## src/rtl/div_restoring_4bit.sv

```systemverilog
// Unsigned restoring divider: one trial subtraction per clock, done pulses WIDTH+1 cycles after start; start ignored while busy.
// Optional DIV_ZERO_CHK_EN: divisor==0 skips iteration (done next cycle, div_by_zero=1); otherwise div_by_zero is tied 0.
module div_restoring_4bit #(
   parameter int WIDTH = 4
) (
   input  logic             clk,
   input  logic             rst_n,
   input  logic             start,
   input  logic [WIDTH-1:0] dividend,
   input  logic [WIDTH-1:0] divisor,
   output logic             busy,
   output logic             done,
   output logic [WIDTH-1:0] quotient,
   output logic [WIDTH-1:0] remainder,
   output logic             div_by_zero
);

   localparam int CW = $clog2(WIDTH);

   typedef enum logic [1:0] {IDLE, RUN, DONE} state_t;

   state_t           state, state_nxt;
   logic [WIDTH-1:0] p;
   logic [WIDTH-1:0] q;
   logic [WIDTH-1:0] d;
   logic [CW-1:0]    count;
   logic             accept;
   logic             zero_skip;
   logic [WIDTH:0]   s;
   logic [WIDTH:0]   t;
   logic             no_borrow;
   logic [WIDTH-1:0] p_step;
   logic [WIDTH-1:0] q_step;

   assign accept = start && ((state == IDLE) || (state == DONE));

`ifdef DIV_ZERO_CHK_EN
   assign zero_skip = (divisor == '0);
`else
   assign zero_skip = 1'b0;
`endif

   // Partial remainder stays below the divisor, so WIDTH bits hold it;
   // the extra bit only exists in the trial difference to expose the borrow.
   assign s         = {p, q[WIDTH-1]};
   assign t         = s + ~{1'b0, d} + {{WIDTH{1'b0}}, 1'b1};
   assign no_borrow = ~t[WIDTH];
   assign p_step    = no_borrow ? t[WIDTH-1:0] : s[WIDTH-1:0];
   assign q_step    = {q[WIDTH-2:0], no_borrow};

   always_ff @(posedge clk or negedge rst_n) begin
      if (!rst_n) begin
         state <= IDLE;
      end else begin
         state <= state_nxt;
      end
   end

   always_comb begin
      state_nxt = state;
      busy      = 1'b0;
      done      = 1'b0;
      case (state)
         IDLE: begin
            if (accept) state_nxt = zero_skip ? DONE : RUN;
         end
         RUN: begin
            busy = 1'b1;
            if (count == '0) state_nxt = DONE;
         end
         DONE: begin
            done = 1'b1;
            if (accept) state_nxt = zero_skip ? DONE : RUN;
            else        state_nxt = IDLE;
         end
         default: state_nxt = IDLE;
      endcase
   end

   always_ff @(posedge clk or negedge rst_n) begin
      if (!rst_n) begin
         p         <= '0;
         q         <= '0;
         d         <= '0;
         count     <= '0;
         quotient  <= '0;
         remainder <= '0;
      end else if (accept) begin
         p     <= '0;
         q     <= dividend;
         d     <= divisor;
         count <= CW'(WIDTH - 1);
         if (zero_skip) begin
            quotient  <= '1;
            remainder <= dividend;
         end
      end else if (state == RUN) begin
         p <= p_step;
         q <= q_step;
         if (count != '0) begin
            count <= count - CW'(1);
         end else begin
            quotient  <= q_step;
            remainder <= p_step;
         end
      end
   end

`ifdef DIV_ZERO_CHK_EN
   always_ff @(posedge clk or negedge rst_n) begin
      if (!rst_n) begin
         div_by_zero <= 1'b0;
      end else if (accept) begin
         div_by_zero <= zero_skip;
      end
   end
`else
   assign div_by_zero = 1'b0;
`endif

endmodule

```

## config.mk

```make
export PLATFORM = ihp-sg13g2
export DESIGN_NAME = div_restoring_4bit
export DESIGN_NICKNAME = d
export VERILOG_FILES = /design/src/rtl/div_restoring_4bit.sv
export SDC_FILE = /design/constraint.sdc
export NUM_CORES = 1
export LEC_CHECK = 0
export BUFFER_PORTS_ARGS = -buffer_cell sg13g2_buf_2
export CAP_MARGIN = 20
export CELL_PAD_IN_SITES_DETAIL_PLACEMENT = 1
export CELL_PAD_IN_SITES_GLOBAL_PLACEMENT = 1
export CORE_MARGIN = 22
export CORE_UTILIZATION = 30
export DETAILED_ROUTE_END_ITERATION = 10
export PLACE_DENSITY_LB_ADDON = 0.1
export SYNTH_ARGS = -nofsm -noshare
export SYNTH_HDL_FRONTEND = slang
export SYNTH_SLANG_ARGS = --single-unit
export TNS_END_PERCENT = 50
```

## constraint.sdc

```tcl
create_clock -name clk -period 1.8 [get_ports clk]
set_clock_uncertainty 0.15 [all_clocks]
set_input_delay 0.27 -clock clk [delete_from_list [all_inputs] [get_ports clk]]
set_output_delay 0.27 -clock clk [all_outputs]
set_load 0.02 [all_outputs]
```

==> Word-level counts from Yosys, hierarchy flattened <==
Index checks and enable logic that the tools add are counted.
{ "word_totals": {"regBits": 24, "inputBits": 11, "out_inout_bits": 11, "elab_cells": 48} }
{ "op_classes": {"n_reduce_logical": 10, "bitwise": 4, "add_sub_neg": 3, "n_mux": 20, "eq_ne": 4} }
{ "op_table": {"columns": ["operator", "count"], "rows": [
  ["$mux W4", 11],
  ["$mux W2", 5],
  ["$pmux W2 S3", 1],
  ["$reduce_bool A2 Y1", 3],
  ["$add A5 B1 Y5 const B", 1],
  ["$add A5 B5 Y5", 1],
  ["$not A4 Y5", 1],
  ["$logic_not A2 Y1", 2],
  ["$ne A2 B2 Y1 const B", 2],
  ["$reduce_and A2 Y1", 2],
  ["$mux W1", 3],
  ["$not A1 Y1", 3],
  ["$reduce_and A3 Y1", 1],
  ["$eq A2 B1 Y1 const B", 1],
  ["$eq A2 B2 Y1 const B", 1],
  ["$sub A2 B1 Y2 const B", 1],
  ["$logic_and A1 B1 Y1", 1],
  ["$logic_or A1 B1 Y1", 1]
]} }

==> Logic depth before layout (Yosys ltp) <==
Gate-level depths: netlist of the first run.
{ "depth": {"ltp_word": 7, "ltp_mapped": 8, "ltp_nobuf": 7} }

==> Worst setup path after synthesis of the first run <==
No wires, ideal clock.
{ "synth_timing": {"kind": "reg-to-reg", "start": "register q[3]", "end": "register p[0]", "slack_ns": 0.518, "path_stages_with_launch": 8, "setup_ns": 0.132, "period_less_slack_ns": 1.282, "path_buffers": 1, "arrival_time_ns": 1.000, "t_required_ns": 1.518, "cell_sequence": "dfrbpq_1 -> nor2b_2 -> a221oi_1 -> nand4_1 -> nand2_2 -> buf_8 -> a21o_2 -> nand4_1"} }
{ "synth_via": {"elab_chain_cells": 5} }
{ "synth_rtl": {"columns": ["element", "line_no", "rtl"], "rows": [
  ["start, declared", "24", "logic [WIDTH-1:0] q;"],
  ["start signal, assigned", "90", "q <= dividend;"],
  ["start signal, assigned", "99", "q <= q_step;"],
  ["$add A5 B5 Y5", "46", "assign t = s + ~{1'b0, d} + {{WIDTH{1'b0}}, 1'b1};"],
  ["$add A5 B1 Y5", "46", null],
  ["$mux W4 (*)", "48", "assign p_step = no_borrow ? t[WIDTH-1:0] : s[WIDTH-1:0];"],
  ["$mux W4 (*)", "97", "end else if (state == RUN) begin"],
  ["$mux W4 (*)", "88", "end else if (accept) begin"],
  ["end signal, assigned", "98", "p <= p_step;"],
  ["end, declared", "23", "logic [WIDTH-1:0] p;"]
]} }
Every way passes the cells marked *; elsewhere a longest branch is shown, timed or not. The select of a mux whose other input is x is not followed.
A chain may end at the register's enable or synchronous reset.

==> Worst setup path after layout of the first run <==
{ "layout_timing": {"start": "register p[1]", "end": "register p[0]"} }
{ "layout_via": {"elab_chain_cells": 5} }
{ "layout_rtl": {"columns": ["element", "line_no"], "rows": [
  ["$add A5 B5 Y5", "46"],
  ["$add A5 B1 Y5", "46"],
  ["$mux W4", "48"],
  ["$mux W4", "97"],
  ["$mux W4", "88"]
]} }
No other way between the ends. The select of a mux whose other input is x is not followed.

==> impl_metrics.py, run 1 <==
metrics = {
    "run_status": {
        "run_status": "complete, no violations",
    },
    "power": {
        "power.ir.vdd_worst_uv": 4025,
        "cellLeakagePower_nw": 337.3,
        "power.density_nw_per_um2": 955.0,
    },
    "critical_path": {
        "critPathLaunchType": "flop",
        "type_of_the_worst_setup_path": "flop to flop",
        "path_max_fanout": 8,
        "endpoint_kind": "flop",
        "worst_ep_required_time_ns": 1.72,
        "critical_path_arrival_ns": 1.51,
    },
    "final_layout": {
        "antennaDiodeCount": 0,
        "post_route_cells_drive_above_1_share_pct": 20.00,
        "multi_input_comb_area_um2": 1217,
        "layout-area-overhead-vs-synth_pct": 11.02,
        "final-seq-area_um2": 1176,
        "final.fill_count": 620,
        "nNetsFinal": 203,
        "post-route-util_pct": 33.84,
        "design_area_um2": 2814,
    },
    "placed_design": {
        "dpl_cell_area_um2": 2742,
        "dp_hpwl_mm": 4.230,
        "port_buffers": 20,
        "finalWeightedCongestion": 0.4767,
    },
    "floorplan": {
        "rows": 24,
        "tapCellCount": 0,
        "core_region_area_um2": 8317,
        "floorplan.die.width_um": 135.9,
        "die_h_um": 135.9,
        "initial_utilization_pct": 30.48,
        "boundaryPins": 22,
        "die_area_um2": 18470,
    },
    "clock_network": {
        "cts_tree": "done",
        "clk_pin_slew_ns": 0.05,
        "tritoncts_sink_count": 24,
        "cts_setup_buffers": 0,
        "cts.hold.buffers_added": 0,
        "htreeDepth": 2,
        "worstSkewPairLatency_ns": 0.20,
        "ctsRootBufferMaster": "sg13g2_buf_4",
        "clockBufferDepth": 2,
        "post_cts_resize_count": 0,
        "cts_inserted_buffers": 5,
    },
    "timing": {
        "post-route-period-util_pct": 87.88,
        "final-setup-viol-count": 0,
        "hold_violations": 0,
        "maxClockFrequency_mhz": 632.2,
        "drv_fanout": 0,
        "final_tns_setup_ns": 0,
        "finalCriticalPeriod_ns": 1.582,
        "timing.slew.headroom_pct": 85.12,
        "worstMarginPinSlew_ns": 0.3732,
        "timing_max_transition_violations_final": 0,
        "unrepaired_setup_endpoints_after_global_routing": "false",
    },
    "synth": {
        "synth-seq-area-share_pct": 46.39,
        "avg_inst_size_synth_um2": 16.04,
        "synth_common_cells": "sg13g2_dfrbpq_1, sg13g2_nand2_1, sg13g2_nand4_1, sg13g2_nor2b_1",
        "netlist_top_cells_area": "sg13g2_dfrbpq_1, sg13g2_nand2_1, sg13g2_mux2_1",
        "synthMostInstantiatedCell": "sg13g2_dfrbpq_1",
        "post-synth-top-area-cell": "sg13g2_dfrbpq_1",
        "synth_largest_type_area_fraction_pct": 46.39,
        "synthesis.nets": 169,
        "synth.yosys.warnings": 1,
        "netlist_area_um2": 2535,
        "yosys_most_used_dff": "sg13g2_dfrbpq_1",
        "postSynthRegisterBits": 24,
        "postSynthCellCount": 158,
        "synth.lib_cells_used.distinct": 30,
    },
    "routing": {
        "dr.first_iter.drc_count": 59,
        "drt_drc_violations_left": 0,
        "vias_per_cell": 6.621,
        "detailedRoute.firstPassIterationCount": 4,
        "detailroute.wirelength.metal4_um": 175,
        "totalWireLength_mm": 5.477,
        "metal2_length_mm": 2.807,
        "routed-via-count": 1258,
        "detail-route-antenna-nets": 0,
        "metal3_length_mm": 2.494,
        "routedWlPerCell_um": 28.83,
    },
    "global_routing": {
        "grt.total_usage_pct": 4.392,
        "grt_pass1_vias": 1324,
        "global_route.overflow_total": 0,
        "grt_pass1_wl_mm": 8.755,
        "grt_start_max_net_pins": 9,
        "antenna_violations_before_repair": 0,
    },
    "worst_hold_path": {
        "worst_hold_path_type": "input pin to flop",
    },
    "flow_run": {
        "maxCapViolCount": 0,
    },
}
registers in the layout, indices dropped and copies added, names as in the netlist:
name	count
quotient	4
remainder	4
state	2
p	4
count	2
d	4
q	4
cells in the final DEF, fill, tap and decap left out, types with 7 or more instances in the layout:
cell              n
sg13g2_buf_1     12
sg13g2_nand2_1   18
sg13g2_a21oi_1    8
sg13g2_a22oi_1    7
sg13g2_nor2_1     8
sg13g2_mux2_1     7
sg13g2_nor2b_1    9
sg13g2_nand4_1   11
sg13g2_o21ai_1    8
sg13g2_buf_2     22
sg13g2_nand3_1    8
sg13g2_dfrbpq_1  24
final timing paths:
check,from,to,slack (ns),cells after the start
worst max-delay path,p[1]$_DFFE_PN0P_,p[0]$_DFFE_PN0P_,0.22,7
worst min-delay path,divisor[2],d[2]$_DFFE_PN0P_,0.08,3
max in group asynchronous,rst_n,remainder[1]$_DFFE_PN0P_,0.93,3
min in group asynchronous,rst_n,d[1]$_DFFE_PN0P_,0.14,1
worst min register to register,quotient[0]$_DFFE_PN0P_,quotient[0]$_DFFE_PN0P_,0.15,2
worst max register to register,p[1]$_DFFE_PN0P_,p[0]$_DFFE_PN0P_,0.22,7
report_power, final:
| group | total [W] | internal, W | switching, W |
|---|---|---|---|
| Sequential | 0.00125 | 0.00110 | 0.000153 |
| Combinational | 0.00121 | 0.000526 | 0.000687 |
| Clock | 0.000223 | 0.000103 | 0.000120 |
| Total | 0.00269 | 0.00173 | 0.000960 |
through the flow:
step / power (W) / hold slack, ns / setup slack (ns) / std cells
after CTS: 0.002721 / 0.07705 / 0.2210 / 190
after global placement: 0.002460 / 0.1234 / 0.3134 / 185
final: 0.002687 / 0.08332 / 0.2182 / 190
after global routing: 0.002886 / 0.08800 / 0.09329 / 190
after floorplan: 0.002166 / 0.1266 / 0.5185 / 158
after detailed placement: 0.002486 / 0.1326 / 0.2395 / 185
critical path, stage by stage, from the launching register on:
cell and delay (ns):
sg13g2_dfrbpq_1 0.27, sg13g2_inv_1 0.10, sg13g2_a221oi_1 0.18, sg13g2_nand4_1 0.23
sg13g2_nand2_2 0.13, sg13g2_buf_1 0.16, sg13g2_nand4_1 0.16, sg13g2_nand4_1 0.08
final cells by class:
class | count | area share [%]
Inverter | 7 | 1.418
Multi-Input combinational cell | 118 | 43.26
Sequential cell | 24 | 41.78
Timing Repair Buffer | 35 | 10.70
Clock buffer | 5 | 2.579
Tie cell | 1 | 0.2579
per-layer routing:
metal / vias to the layer above / global-route usage (%) / part of all wire, %
Metal2: 583 / 11.02 / 51
Metal3: 38 / 7.050 / 46
Metal1: 637 / - / -
Metal4: 0 / 0 / 3.2
Metal5: - / 0 / 0
cells by family after synthesis:
group	share of synthesized area, %
compound gates	13.23
xor+xnor	1.718
buf+inv	5.298
flops	46.39
mux	7.374
other cells	0.2864
simple gates	25.70
No activity file was read; power rests on OpenSTA's default activity.
==> run 2, diff against run 1 <==
--- a/config.mk
+++ b/config.mk
@@ -12,6 +12,7 @@
 export CORE_MARGIN = 22
 export CORE_UTILIZATION = 30
 export DETAILED_ROUTE_END_ITERATION = 10
+export MAX_ROUTING_LAYER = Metal4
 export PLACE_DENSITY_LB_ADDON = 0.1
 export SYNTH_ARGS = -nofsm -noshare
 export SYNTH_HDL_FRONTEND = slang
==> run 2 against run 1 <==
  * Sequential share of layout area did not move
  * Maximum frequency fell by 0.97%
  * First-iteration DRC count fell by 14%
  * Global-route usage rose by 1.7 points
  * Sequential power barely moved
  * Hold slack improved by 0.0011 ns
  * Non-clock buffer count did not move
  * Critical path type unchanged
  * Via count fell by 1.8%
  * Utilization did not move
  * Largest power group unchanged
  * Flip-flop and latch count did not move
  * Power barely moved
==> impl_metrics.py, run 2 (synthesized netlist as in run 1, its figures left out) <==
metrics = {
    "timing": {
        "final_tns_setup_ns": 0,
        "timing.slew.headroom_pct": 85.74,
        "finalHoldWorstSlack_ns": 0.08444,
        "maxClockFrequency_mhz": 626.1,
        "setup_ws_ns": 0.2028,
        "finalCriticalPeriod_ns": 1.597,
        "unrepaired_setup_endpoints_after_global_routing": "false",
        "drv_fanout": 0,
        "hold_violations": 0,
        "final-setup-viol-count": 0,
        "worstMarginPinSlew_ns": 0.3575,
        "timing_max_transition_violations_final": 0,
        "post-route-period-util_pct": 88.73,
    },
    "placed_design": {
        "finalWeightedCongestion": 0.5852,
        "port_buffers": 20,
        "place_worst_setup_slack_ns": 0.2395,
        "dp_hpwl_mm": 4.230,
    },
    "power": {
        "power.density_nw_per_um2": 954.7,
        "power.combinational.fraction_pct": 45.2,
        "netSwitchingFraction_pct": 35.71,
        "p_int_w": 0.001727,
        "power.sequential.fraction_pct": 46.5,
        "clock_power_share_pct": 8.3,
        "switching_power_w": 0.0009595,
        "cellLeakagePower_nw": 337.3,
        "power.ir.vdd_worst_uv": 4027,
    },
    "routing": {
        "totalWireLength_mm": 5.460,
        "routed-via-count": 1235,
        "routedWlPerCell_um": 28.74,
        "detail-route-antenna-nets": 0,
        "dr.first_iter.drc_count": 51,
        "detailroute.wirelength.metal4_um": 90,
        "vias_per_cell": 6.500,
        "detailedRoute.firstPassIterationCount": 4,
        "metal3_length_mm": 2.506,
        "metal2_length_mm": 2.864,
        "drt_drc_violations_left": 0,
    },
    "clock_network": {
        "cts.hold.buffers_added": 0,
        "cts_inserted_buffers": 5,
        "tritoncts_sink_count": 24,
        "ctsRootBufferMaster": "sg13g2_buf_4",
        "clockBufferDepth": 2,
        "post_cts_resize_count": 0,
        "htreeDepth": 2,
        "cts_tree": "done",
        "cts_setup_buffers": 0,
        "worstSkewPairLatency_ns": 0.19,
        "clk_pin_slew_ns": 0.05,
    },
    "flow_run": {
        "maxCapViolCount": 0,
    },
    "global_routing": {
        "grt_start_max_net_pins": 9,
        "metal2_usage_pct": 11.05,
        "global_route.overflow_total": 0,
        "grtUsagemetal3_pct": 7.031,
        "antenna_violations_before_repair": 0,
        "grt_pass1_wl_mm": 8.755,
        "use_metal4_pct": 0,
        "grt_pass1_vias": 1337,
        "top_usage_layer": "Metal2",
        "grt.total_usage_pct": 6.130,
    },
    "critical_path": {
        "timing.critical_path.slowest_stage_cell": "sg13g2_dfrbpq_1",
        "type_of_the_worst_setup_path": "flop to flop",
        "critical_path_arrival_ns": 1.52,
        "endpoint_kind": "flop",
        "critical_path_max_stage_delay_ns": 0.27,
        "cpLargestDelayFamily": "simple AND/OR/NAND/NOR gates",
        "critical_path.cell_chain": "inv_1 > a221oi_1 > nand4_1 > nand2_2 > buf_1 > nand4_1 > nand4_1",
        "critical_path_buf_inv_count": 2,
        "critPathLaunchType": "flop",
        "worst_ep_required_time_ns": 1.72,
        "cp_common_cell": "sg13g2_nand4_1",
        "path_max_fanout": 8,
    },
    "final_layout": {
        "final_cell_mix": "sg13g2_dfrbpq_1, sg13g2_buf_2, sg13g2_nand2_1",
        "final.fill_count": 620,
        "nNetsFinal": 203,
        "layout-area-overhead-vs-synth_pct": 11.02,
        "post_route_cells_drive_above_1_share_pct": 20.00,
        "antennaDiodeCount": 0,
        "final-seq-area_um2": 1176,
        "final_common_cell": "sg13g2_dfrbpq_1",
        "multi_input_comb_area_um2": 1217,
    },
    "worst_hold_path": {
        "worst_hold_path_type": "input pin to flop",
    },
    "floorplan": {
        "tapCellCount": 0,
        "die_h_um": 135.9,
        "boundaryPins": 22,
        "initial_utilization_pct": 30.48,
        "die_area_um2": 18470,
        "rows": 24,
        "floorplan.die.width_um": 135.9,
        "core_region_area_um2": 8317,
    },
    "run_status": {
        "run_status": "complete, no violations",
    },
}
==> run 2: cell counts in the layout (fill, tap and decap cells not counted) <==
Identical to the previous run, type by type.
==> run 2: layout make-up <==
cell class | count | area share (%)
Clock buffer | 5 | 2.579
Tie cell | 1 | 0.2579
Sequential cell | 24 | 41.78
Inverter | 7 | 1.418
Multi-Input combinational cell | 118 | 43.26
Timing Repair Buffer | 35 | 10.70
==> run 2: power groups by stage <==
stage	Clock [W]	Sequential (W)	Combinational [W]
final	0.000222	0.00125	0.00121
after global routing	0.000251	0.00128	0.00135
after CTS	0.000232	0.00125	0.00124
after detailed placement	0	0.00126	0.00122
after global placement	0	0.00125	0.00121
after floorplan	0	0.00126	0.000908
==> run 2: worst paths after layout <==
path,from,endpoint,slack [ns],cells after the start
setup / recovery,p[1]$_DFFE_PN0P_,remainder[0]$_DFFE_PN0P_,0.20,7
hold / removal,divisor[2],d[2]$_DFFE_PN0P_,0.08,3
setup reg to reg,p[1]$_DFFE_PN0P_,remainder[0]$_DFFE_PN0P_,0.20,7
hold reg to reg,quotient[0]$_DFFE_PN0P_,quotient[0]$_DFFE_PN0P_,0.15,2
max in group asynchronous,rst_n,remainder[1]$_DFFE_PN0P_,0.92,3
min in group asynchronous,rst_n,d[1]$_DFFE_PN0P_,0.14,1
==> run 2: metrics by stage <==
step,power (W),cell area (µm²),cells,utilization [%]
floorplan,0.002166,2535,158,-
global placement,0.002460,2742,185,32.96
detailed placement,0.002486,2742,185,32.96
CTS,0.002721,2814,190,33.84
global route,0.002885,2814,190,33.84
finish,0.002687,2814,190,33.84
==> run 2: per-layer routing <==
layer / vias to the layer above / share of wire, %
Metal5: - / 0
Metal4: 0 / 1.6
Metal3: 14 / 46
Metal2: 581 / 52
Metal1: 640 / -
==> run 2: tightest hold or removal path: cells and delay by family <==
family,cells,cell delay [ns]
buf+inv,1,0.06
simple gates,1,0.03
compound gates,1,0.04
